===== src/rtl/hw2_mac_pkg.sv =====
// Shared definitions for the hw2_mac arbiter and its datapath: FSM state
// encoding, operand/result widths and the legal latency range.
package hw2_mac_pkg;

  localparam int OP_W    = 8;
  localparam int RES_W   = 16;
  localparam int LAT_MIN = 1;
  localparam int LAT_MAX = 4;

  typedef enum logic [1:0] {
    IDLE = 2'd0,
    EXEC = 2'd1,
    RESP = 2'd2
  } state_e;

endpackage


===== src/rtl/hw2_mac_dp.sv =====
// hw2_mac_dp: LAT-stage add/sub-then-multiply pipeline.
// Stage 1 forms the 16-bit two's-complement a+/-b and registers it with c.
// Stage 2 multiplies, truncating to 16 bits. Any further stages only delay.
// With LAT = 1 the whole computation happens in a single stage.
// Every stage advances only while en_i is high and holds otherwise.
module hw2_mac_dp
  import hw2_mac_pkg::*;
#(
  parameter int LAT = 2
) (
  input  logic             clk,
  input  logic             reset,
  input  logic             en_i,
  input  logic [OP_W-1:0]  a_i,
  input  logic [OP_W-1:0]  b_i,
  input  logic [OP_W-1:0]  c_i,
  input  logic             add_i,
  output logic [RES_W-1:0] res_o
);

  logic [RES_W-1:0] sum_w;

  // Operands are zero-extended. A subtract underflow wraps in 16 bits.
  assign sum_w = add_i ? (RES_W'(a_i) + RES_W'(b_i))
                       : (RES_W'(a_i) - RES_W'(b_i));

  if (LAT == 1) begin : g_lat1
    logic [RES_W-1:0] res_q;

    // Single stage: the full add/sub and multiply are registered when enabled.
    always_ff @(posedge clk or posedge reset) begin
      // NOTE: sequential state uses non-blocking (<=) so that all registers
      // update together at the edge, whatever order the statements are in.
      if (reset) res_q <= '0;
      else if (en_i) res_q <= sum_w * RES_W'(c_i);
    end

    assign res_o = res_q;
  end else begin : g_latn
    logic [RES_W-1:0] sum_q;
    logic [OP_W-1:0]  c_q;
    logic [RES_W-1:0] prod_q [LAT-1];

    // Stage 1 registers sum and c. Stage 2 multiplies. Later stages delay the product.
    always_ff @(posedge clk or posedge reset) begin
      if (reset) begin
        // NOTE: these pipeline registers are reset, not left to power-up
        // values, because the last stage drives rsp_d, which must read 0 after reset.
        sum_q <= '0;
        c_q   <= '0;
        for (int i = 0; i < LAT - 1; i++) prod_q[i] <= '0;
      end else if (en_i) begin
        sum_q     <= sum_w;
        c_q       <= c_i;
        prod_q[0] <= sum_q * RES_W'(c_q);
        for (int i = 1; i < LAT - 1; i++) prod_q[i] <= prod_q[i-1];
      end
    end

    assign res_o = prod_q[LAT-2];
  end

endmodule


===== src/rtl/hw2_mac_arbiter.sv =====
// hw2_mac_arbiter: two-requester round-robin front end for the MAC datapath.
// The FSM runs IDLE -> EXEC (LAT cycles, dp_en high) -> RESP. It holds the
// response until rsp_ready, then returns to IDLE. Operands are captured at accept.
// LAT must lie in 1..4.
// Build option: define HW2_MAC_ZERO_SKIP_EN to send requests with c == 0
// straight from IDLE to RESP with a zero result and no datapath activity.
module hw2_mac_arbiter
  import hw2_mac_pkg::*;
#(
  parameter int LAT = 2
) (
  input  logic        clk,
  input  logic        reset,
  input  logic [1:0]  req_valid,
  output logic [1:0]  req_ready,
  input  logic [15:0] req_a,
  input  logic [15:0] req_b,
  input  logic [15:0] req_c,
  input  logic [1:0]  req_s,
  output logic        rsp_valid,
  input  logic        rsp_ready,
  output logic        rsp_id,
  output logic [15:0] rsp_d,
  output logic        dp_en,
  output logic        busy
);

  localparam logic [1:0] CNT_LAST = 2'(LAT - 1);

  state_e          state_q, state_d;
  logic            prio_q, prio_d;     // requester favoured on contention
  logic [1:0]      cnt_q, cnt_d;       // EXEC cycle counter
  logic [OP_W-1:0] a_q, a_d, b_q, b_d, c_q, c_d;
  logic            s_q, s_d, id_q, id_d;
  logic            gnt_id;
  logic [1:0]      gnt;
  logic [OP_W-1:0] sel_a, sel_b, sel_c;
  logic            sel_s;
  logic [RES_W-1:0] dp_res;
`ifdef HW2_MAC_ZERO_SKIP_EN
  logic            zero_q, zero_d;
`endif

  // Round-robin grant: on contention the favoured requester wins.
  // No grant is issued outside IDLE or while reset is asserted.
  always_comb begin
    gnt_id = (req_valid == 2'b11) ? prio_q : req_valid[1];
    gnt    = 2'b00;
    if (state_q == IDLE && !reset && req_valid != 2'b00) gnt[gnt_id] = 1'b1;
  end

  assign sel_a = gnt_id ? req_a[15:8] : req_a[7:0];
  assign sel_b = gnt_id ? req_b[15:8] : req_b[7:0];
  assign sel_c = gnt_id ? req_c[15:8] : req_c[7:0];
  assign sel_s = req_s[gnt_id];

  // Next-state, capture and output decode for the IDLE/EXEC/RESP FSM.
  always_comb begin
    // NOTE: every signal written here gets a default first. A path that
    // leaves one unassigned would infer a latch.
    state_d   = state_q;
    prio_d    = prio_q;
    cnt_d     = cnt_q;
    a_d       = a_q;
    b_d       = b_q;
    c_d       = c_q;
    s_d       = s_q;
    id_d      = id_q;
`ifdef HW2_MAC_ZERO_SKIP_EN
    zero_d    = zero_q;
`endif
    dp_en     = 1'b0;
    rsp_valid = 1'b0;
    unique case (state_q)
      IDLE: begin
        if (gnt != 2'b00) begin
          a_d     = sel_a;
          b_d     = sel_b;
          c_d     = sel_c;
          s_d     = sel_s;
          id_d    = gnt_id;
          prio_d  = ~gnt_id;
          cnt_d   = 2'd0;
          state_d = EXEC;
`ifdef HW2_MAC_ZERO_SKIP_EN
          zero_d  = (sel_c == '0);
          if (sel_c == '0) state_d = RESP;
`endif
        end
      end
      EXEC: begin
        dp_en = 1'b1;
        if (cnt_q == CNT_LAST) state_d = RESP;
        else cnt_d = cnt_q + 2'd1;
      end
      RESP: begin
        rsp_valid = 1'b1;
        if (rsp_ready) state_d = IDLE;
      end
      default: state_d = IDLE;
    endcase
  end

  // FSM state, pointer and captured operands.
  always_ff @(posedge clk or posedge reset) begin
    if (reset) begin
      state_q <= IDLE;
      prio_q  <= 1'b0;
      cnt_q   <= 2'd0;
      a_q     <= '0;
      b_q     <= '0;
      c_q     <= '0;
      s_q     <= 1'b0;
      id_q    <= 1'b0;
`ifdef HW2_MAC_ZERO_SKIP_EN
      zero_q  <= 1'b0;
`endif
    end else begin
      state_q <= state_d;
      prio_q  <= prio_d;
      cnt_q   <= cnt_d;
      a_q     <= a_d;
      b_q     <= b_d;
      c_q     <= c_d;
      s_q     <= s_d;
      id_q    <= id_d;
`ifdef HW2_MAC_ZERO_SKIP_EN
      zero_q  <= zero_d;
`endif
    end
  end

  hw2_mac_dp #(.LAT(LAT)) u_dp (
    .clk   (clk),
    .reset (reset),
    .en_i  (dp_en),
    .a_i   (a_q),
    .b_i   (b_q),
    .c_i   (c_q),
    .add_i (s_q),
    .res_o (dp_res)
  );

  assign req_ready = gnt;
  assign busy      = (state_q != IDLE);
  assign rsp_id    = id_q;
`ifdef HW2_MAC_ZERO_SKIP_EN
  assign rsp_d     = zero_q ? '0 : dp_res;
`else
  assign rsp_d     = dp_res;
`endif

endmodule


===== config.mk =====
export PLATFORM = ihp-sg13g2
export DESIGN_NAME = hw2_mac_arbiter
export DESIGN_NICKNAME = d
export VERILOG_FILES = /design/src/rtl/hw2_mac_pkg.sv /design/src/rtl/hw2_mac_dp.sv /design/src/rtl/hw2_mac_arbiter.sv
export SDC_FILE = /design/constraint.sdc
export NUM_CORES = 1
export LEC_CHECK = 0
export BUFFER_PORTS_ARGS = -buffer_cell sg13g2_buf_4
export CAP_MARGIN = 20
export CELL_PAD_IN_SITES_DETAIL_PLACEMENT = 0
export CELL_PAD_IN_SITES_GLOBAL_PLACEMENT = 1
export CORE_MARGIN = 20
export CORE_UTILIZATION = 48
export CTS_BUF_LIST = sg13g2_buf_8
export DETAILED_ROUTE_END_ITERATION = 8
export PLACE_DENSITY = 0.89
export SYNTH_ARGS = -nofsm -noshare
export SYNTH_HDL_FRONTEND = slang
export SYNTH_SLANG_ARGS = --single-unit

===== constraint.sdc =====
create_clock -name clk -period 3.01 [get_ports clk]
set_input_delay 0.602 -clock clk [delete_from_list [all_inputs] [get_ports clk]]
set_output_delay 0.602 -clock clk [all_outputs]
set_load 0.05 [all_outputs]

# Word level (Yosys, flattened, before mapping)
# Cells that the tools add are included.
# Widths: inputs -> output; s select.
[word_totals]
regBits = 71
in_bits = 55
out_inout_bits = 22
wordCells = 57
[op_classes]
n_addsub = 3
n_mul = 1
n_lt_le_gt_ge = 2
eq_ne = 8
mux = 19
bitwise_logic = 1
reduce_logical = 12
[op_table]
columns = ["cell", "count"]
rows = [
  ["$mux 8", 3],
  ["$mul 16x8->16", 1],
  ["$mux 16", 1],
  ["$mux 2", 6],
  ["$add 8x8->9", 1],
  ["$sub 8x8->9", 1],
  ["$reduce_bool 2->1", 4],
  ["$mux 1", 6],
  ["$ne 2x2->1 const B", 3],
  ["$pmux 2 s3", 1],
  ["$reduce_and 3->1", 2],
  ["$eq 2x1->1 const B", 2],
  ["$eq 2x2->1 const B", 2],
  ["$pmux 2 s2", 1],
  ["$logic_and 1x1->1", 3],
  ["$add 2x1->2 const B", 1],
  ["$logic_not 2->1", 1],
  ["$lt 1x2->1 const B", 1],
  ["$ne 2x1->1 const B", 1],
  ["$reduce_and 2->1", 1],
  ["$demux 1 s1", 1],
  ["$ge 1x1->1 const B", 1],
  ["$logic_not 1->1", 1],
  ["$not 1->1", 1],
]

# Depth between registers and ports, before layout
# Gate-level depths: netlist (run 1).
[logic_depth]
word_depth = 10
mapped_depth = 18
ltp_nobuf = 15

# Hierarchy
# From an unflattened synthesis (run 1), not the netlist that was laid out.
[unflattened]
hier_cells = 1031
hier_area_um2 = 13144.3
[by_module_without_submodules]
columns = ["mod", "n_inst", "cells_per_inst", "area_each_um2", "seq_area_each_um2"]
rows = [
  ["hw2_mac_dp", 1, 865, 10304.8, 1665.6],
  ["hw2_mac_arbiter", 1, 166, 2839.5, 1518.7],
]

# Worst setup path before layout (run 1)
# OpenSTA, ideal clock, no wires.
[synth_timing]
path_type = "register to register"
start = "register u_dp.g_latn.c_q[4]"
end = "register u_dp.g_latn.prod_q, in the netlist u_dp.res_o[15]"
setup_time_ps = 121
arrival_ps = 2370
t_required_ps = 2889
slack_ps = 519
stages_incl_launch_ff = 17
path_buffers = 1
synth_period_minus_slack_ps = 2491
path_cell_list = "dfrbpq_1 -> buf_16 -> nand2_2 -> xor2_1 -> xor2_1 -> xnor2_1 -> a221oi_1 -> a22oi_1 -> nand3b_1 -> a221oi_1 -> a22oi_1 -> o21ai_1 -> nand4_1 -> a22oi_1 -> a21o_1 -> a21oi_2 -> or3_1"
[synth_between]
elab_chain_len = 1
[synth_rtl]
columns = ["element", "line", "text"]
rows = [
  ["start, declared", "hw2_mac_dp.sv:41", "logic [OP_W-1:0] c_q;"],
  ["start signal, assigned", "hw2_mac_dp.sv:54", "c_q <= c_i;"],
  ["$mul 16x8->16", "hw2_mac_dp.sv:55", "prod_q[0] <= sum_q * RES_W'(c_q);"],
  ["end, declared", "hw2_mac_dp.sv:42", "logic [RES_W-1:0] prod_q [LAT-1];"],
]
# Every way passes these cells.
# A chain may end at the register's enable or synchronous reset.

# Worst setup path in the final report (run 1)
[layout_timing]
start = "register u_dp.g_latn.sum_q[0]"
end = "register u_dp.g_latn.prod_q, in the netlist u_dp.res_o[15]"
[layout_between]
elab_chain_len = 1
[layout_rtl]
columns = ["element", "line", "text"]
rows = [
  ["start, declared", "hw2_mac_dp.sv:40", "logic [RES_W-1:0] sum_q;"],
  ["start signal, assigned", "hw2_mac_dp.sv:53", "sum_q <= sum_w;"],
  ["$mul 16x8->16", "hw2_mac_dp.sv:55", ""],
]
# Every way passes these cells.

==> results of run 1 <==
[through the flow]
stage | worst slack, ps | instance area (um^2)
final | 217.8 | 13800
after global routing | -7.568 | 13800
after CTS | 125.0 | 13730
after detailed placement | 128.2 | 13250
after global placement | 161.9 | 13250
after floorplan | 518.8 | 12300
[routing by layer]
metal   GRT usage [%]  routed length (um)
Metal2          18.25               11490
Metal3          13.39               10620
Metal4        0.05585                 557
Metal5              0                   0
[cell usage in the layout, fill, tap and decap left out, types with 9 or more instances in the layout]
cell type / count
nand2_1: 158
o21ai_1: 113
xnor2_1: 106
a21oi_1: 89
buf_1: 87
buf_4: 77
nor2_1: 66
dfrbpq_1: 65
inv_1: 45
xor2_1: 39
and2_1: 36
or2_1: 23
a22oi_1: 22
nor2b_1: 20
mux2_1: 20
nand3_1: 18
buf_8: 18
nand2b_1: 15
a221oi_1: 12
a21o_1: 11
nand4_1: 11
buf_2: 10
nand2_2: 9
[sequential cells by signal (all words and copies together), names as in the netlist]
name               count
a_q                    8
b_q                    8
c_q                    8
cnt_q                  2
prio_q                 1
rsp_id                 1
s_q                    1
state_q                2
u_dp.g_latn.c_q        8
u_dp.g_latn.sum_q     10
u_dp.res_o            16
[cell type report]
class,count,share of cell area (%)
sequential,65,23.08
inverter,32,1.315
multi-input combinational,797,58.61
clock buffer,17,2.906
clock inverter,15,0.5917
timing repair buffer,175,13.50
[what timing repair did]
item	4_1_cts	5_1_grt
gates resized for setup	0	3
setup buffers	0	8
endpoints found under the setup margin	0	3
endpoints found under the hold margin	0	0
[critical path, cell delays in order (launching register included)]
cell	delay (ps)
dfrbpq_1	250
buf_1	190
nand2_1	90
xor2_1	190
inv_2	90
xnor2_1	150
a221oi_1	210
a22oi_1	110
nand3b_1	150
a221oi_1	170
buf_2	140
a22oi_1	80
o21ai_1	170
nand4_1	150
a22oi_1	100
buf_2	110
a21o_1	120
a21oi_2	60
or3_1	150
[worst paths after layout]
kind	to	startpoint	slack (ps)	depth (start not counted)
worst min register to register	cnt_q[1]	cnt_q[1]	270	1
min in group asynchronous	u_dp.g_latn.sum_q[14]	reset	750	2
worst max-delay path	u_dp.res_o[15]	u_dp.g_latn.sum_q[0]	220	18
worst max register to register	u_dp.res_o[15]	u_dp.g_latn.sum_q[0]	220	18
worst min-delay path	cnt_q[1]	cnt_q[1]	270	1
max in group asynchronous	s_q	reset	1540	5
[kinds of logic (layout without fill, tap and decap cells)]
family	Yosys count	count (layout)	share of synthesized area, %
AND/OR/NAND/NOR	382	382	25.85
buffers and inverters	104	239	8.421
multiplexers	21	21	3.112
flip-flops	65	65	25.88
AO/OA/AOI/OAI	249	249	19.62
XOR/XNOR	145	145	17.11
==> results.json, run 1 <==
{
  "status": "complete, but fails checks",
  "violations": "max-fanout violations",
  "final.fill_count": 1488,
  "whs_ps": 273.8,
  "slew_headroom_pct": 88.46,
  "drc": 0,
  "finalMaxSlewViolations": 0,
  "drive_gt1_share_pct": 11.08,
  "fin_nets": 1143,
  "yosysTopAreaCell": "dfrbpq_1",
  "hold_viol": 0,
  "synthMostInstantiatedCell": "nand2_1",
  "ys_ff_latch": 65,
  "max_freq_ghz": 0.3581,
  "path_max_fanout": 8,
  "period_minus_slack_ps": 2792,
  "die_w_um": 200.1,
  "via_count": 6500,
  "multi_input_area_um2": 8087,
  "cp-end-kind": "register",
  "syn_inst": 966,
  "rows": 41,
  "gp_congestion": 0.6132,
  "seq_area_um2": 3184,
  "wire_per_inst_um": 20.59,
  "critPathKind": "reg2reg",
  "htree_levels": 4,
  "syn2layout_area_growth_pct": 12.15,
  "die_y_um": 200.1,
  "hold_path_class": "reg2reg",
  "drv_cap": 0,
  "ys_seq_area_share_pct": 25.88,
  "setup_viol": 0,
  "grt_max_degree": 17,
  "fin_cells": 1101,
  "drt_iter0_drc": 323,
  "clock-sinks": 65,
  "fanout_violations": 1,
  "syn_nets": 1021,
  "hpwlAfterDp_um": 18440,
  "fin_skew_ps": 3.304,
  "cts_buffers": 17,
  "coreArea_um2": 24770,
  "synthTopCellsByArea": "dfrbpq_1, xnor2_1, nand2_1, o21ai_1, a21oi_1",
  "track_usage_pct": 7.800,
  "synth_area_um2": 12300,
  "fin_crit_sh_pct": 92.76,
  "cp-start-kind": "register",
  "synth.avg_cell_area_um2": 12.74,
  "worstMarginPinSlew_ps": 289.3,
  "yosys_warnings": 1,
  "grt_pass1_wl_um": 37220,
  "place_inst": 1061,
  "antenna_cells": 0,
  "first_global_vias": 6571,
  "grt-ovfl-total": 0,
  "clk_latency_ps": 230,
  "antenna_found_initial": 0,
  "synth.top_cell.area_share_pct": 25.88,
  "final_antenna_net_count": 0,
  "root_buffer": "buf_8",
  "via_per_inst": 5.904,
  "postLayoutCoreUtil_pct": 55.70,
  "cts_tree": "built",
  "drt-pass1-iter-count": 5,
  "setup-tns-final_ps": 0,
  "clk_path_buf_depth": 2,
  "start_util_pct": 49.67,
  "synth.distinct_cells": 35,
  "cp.arrival_ps": 2910,
  "io_pins": 77,
  "routed_wl_um": 22670,
  "ys.flop_type": "dfrbpq_1",
  "tap_cells": 0,
  "io_buffers": 76,
  "dieArea_um2": 40040,
  "cts_hold_buf": 0,
  "yosys-top-cells-count": "nand2_1, o21ai_1, xnor2_1",
  "clk_pin_slew_ps": 30,
  "required_ps": 3120
}
Power of run 1 is not shown: default switching activity piles up to over one toggle a cycle in this logic, so the estimate is an artifact.
==> inputs of run 2 (changes only) <==
--- a/config.mk
+++ b/config.mk
@@ -16,4 +16,5 @@
 export PLACE_DENSITY = 0.89
 export SYNTH_ARGS = -nofsm -noshare
 export SYNTH_HDL_FRONTEND = slang
+export SYNTH_HIERARCHICAL = 1
 export SYNTH_SLANG_ARGS = --single-unit
==> run 2 against run 1 <==
The flow finishes with violations (max-fanout violations, negative setup slack). Worst setup slack worse by 410 ps. Sequential share of layout area down 2.8 points. Die area up 5.5%. Cell count up 20%. Cell area up 14%. Critical path depth up 7. Core utilization up 3.1 points. Via count up 18%. Critical endpoint is now u_dp/res_o[15]. Largest cell class unchanged. Highest routed layer is now Metal5.
==> results.json, run 2 <==
{
  "cp-start-kind": "register",
  "ys_ff_latch": 65,
  "die_y_um": 205.5,
  "violations": "max-fanout violations, negative setup slack",
  "stdcell_area_um2": 15770,
  "cp-end-kind": "register",
  "max_stage_delay_ps": 200,
  "fin_skew_ps": 6.605,
  "drive_gt1_share_pct": 11.65,
  "io_buffers": 76,
  "cp.arrival_ps": 3320,
  "setup_viol": 2,
  "io_pins": 77,
  "track_usage_pct": 8.575,
  "root_buffer": "buf_8",
  "required_ps": 3130,
  "clk_latency_ps": 230,
  "grt_max_degree": 17,
  "clk_path_buf_depth": 2,
  "coreArea_um2": 26840,
  "via_per_inst": 5.825,
  "period_minus_slack_ps": 3204,
  "drc": 0,
  "syn2layout_area_growth_pct": 19.96,
  "gp_congestion": 0.5759,
  "drv_cap": 0,
  "yosys-top-cells-count": "nand2_1, xnor2_1, a21oi_1",
  "grt-ovfl-total": 0,
  "crit_buf_inv": 7,
  "hold_viol": 0,
  "ys_seq_area_share_pct": 24.23,
  "path_max_fanout": 6,
  "placed_area_um2": 14800,
  "wire_per_inst_um": 20.07,
  "antenna_cells": 0,
  "hpwlAfterDp_um": 20650,
  "synth_area_um2": 13150,
  "synthMostInstantiatedCell": "nand2_1",
  "fin_ws_ps": -193.9,
  "syn_nets": 1086,
  "start_util_pct": 48.98,
  "clk_pin_slew_ps": 30,
  "cts_tree": "built",
  "hold_path_class": "reg2reg",
  "max_freq_ghz": 0.3121,
  "routed_wl_um": 26540,
  "path_delay_family": "compound AO/OA/AOI/OAI gates",
  "ys.flop_type": "dfrbpq_1",
  "final_antenna_net_count": 0,
  "dieArea_um2": 42220,
  "drt_iter0_drc": 409,
  "fin_nets": 1364,
  "synth.distinct_cells": 33,
  "clock-sinks": 65,
  "crit_top_cell": "a221oi_1",
  "slew_headroom_pct": 88.06,
  "place_ws_ps": -208.8,
  "final_cell_mix": "buf_1, nand2_1, xnor2_1, inv_1, a21oi_1",
  "via_count": 7700,
  "status": "complete, but fails checks",
  "yosysTopAreaCell": "dfrbpq_1",
  "fin_crit_sh_pct": 106.4,
  "whs_ps": 294.8,
  "drt-pass1-iter-count": 4,
  "rsz0062_at_grt": "true",
  "setup-tns-final_ps": -352.1,
  "final.fill_count": 1520,
  "mostFrequentLayoutCell": "buf_1",
  "syn_inst": 1031,
  "htree_levels": 4,
  "fanout_violations": 1,
  "yosys_warnings": 4,
  "grt_pass1_wl_um": 43610,
  "worstMarginPinSlew_ps": 299.5,
  "cts_buffers": 17,
  "largest_register_ffs": 16,
  "die_w_um": 205.5,
  "synth.avg_cell_area_um2": 12.75,
  "antenna_found_initial": 0,
  "cp_slowest_cell": "dfrbpq_2",
  "first_global_vias": 7554,
  "tap_cells": 0,
  "critPathKind": "reg2reg",
  "synthTopCellsByArea": "dfrbpq_1, xnor2_1, nand2_1, a21oi_1, o21ai_1",
  "finalMaxSlewViolations": 0,
  "synth.top_cell.area_share_pct": 24.23,
  "rows": 43
}
run 2: cell types whose count changed in the layout (fill, tap and decap cells not counted), sizes merged, moves of 6 or more:
cell / change
xor2: -11
a21o: +7
nor2b: -9
inv: +47
o21ai: -26
a221oi: +38
xnor2: +6
nor2: +7
nand2: -32
buf: +167
run 2: final timing paths:
check                      cells after the start            endpoint  slack (ps)                  from
max                                           25      u_dp/res_o[15]        -190  u_dp/g_latn.sum_q[1]
min                                            2  u_dp/g_latn.c_q[2]         290                c_q[2]
max reg2reg                                   25      u_dp/res_o[15]        -190  u_dp/g_latn.sum_q[1]
min reg2reg                                    2  u_dp/g_latn.c_q[2]         290                c_q[2]
max in group asynchronous                      4              c_q[7]        1800                 reset
min in group asynchronous                      2  u_dp/g_latn.c_q[2]         750                 reset
run 2: timing repair:
item | 4_1_cts | 5_1_grt
hold buffers | 0 | 0
pin swaps | 23 | 15
gates cloned | 0 | 0
gates resized for setup | 16 | 13
setup endpoints to repair | 2 | 6
setup buffers | 46 | 11
run 2: cell families after synthesis:
| family | after synthesis | share of synthesized area, % |
|---|---|---|
| flops | 65 | 24.23 |
| buf+inv | 162 | 11.47 |
| mux | 26 | 3.589 |
| xor+xnor | 140 | 15.46 |
| compound gates | 277 | 22.20 |
| simple gates | 361 | 23.05 |
run 2: metal layers:
| layer | vias to the layer above | wire length, um | track usage [%] | part of all wire, % |
|---|---|---|---|---|
| Metal1 | 4099 | - | - | - |
| Metal2 | 3366 | 13700 | 21.40 | 52 |
| Metal3 | 231 | 11580 | 13.63 | 44 |
| Metal4 | 4 | 1206 | 0.1812 | 4.5 |
| Metal5 | - | 50 | 0 | 0.19 |
run 2: final cells by class:
class | count | area (um^2) | area share, %
clock buffer | 17 | 401.0 | 2.543
clock inverter | 15 | 81.65 | 0.5178
inverter | 79 | 430.0 | 2.727
multi-input combinational | 804 | 8493 | 53.86
sequential | 65 | 3199 | 20.29
timing repair buffer | 342 | 3164 | 20.07
run 2: stage by stage:
stage | utilization, % | instances
after global routing | 58.75 | 1322
after global placement | 55.13 | 1239
after floorplan | - | 1031
after detailed placement | 55.13 | 1239
final | 58.75 | 1322
after CTS | 58.49 | 1317
run 2: worst min-delay path, stage by stage (launching register included):
cell      delay (ps)
dfrbpq_1         180
nand2_1           40
o21ai_1           40
Power of run 2 is left out for the same reason.
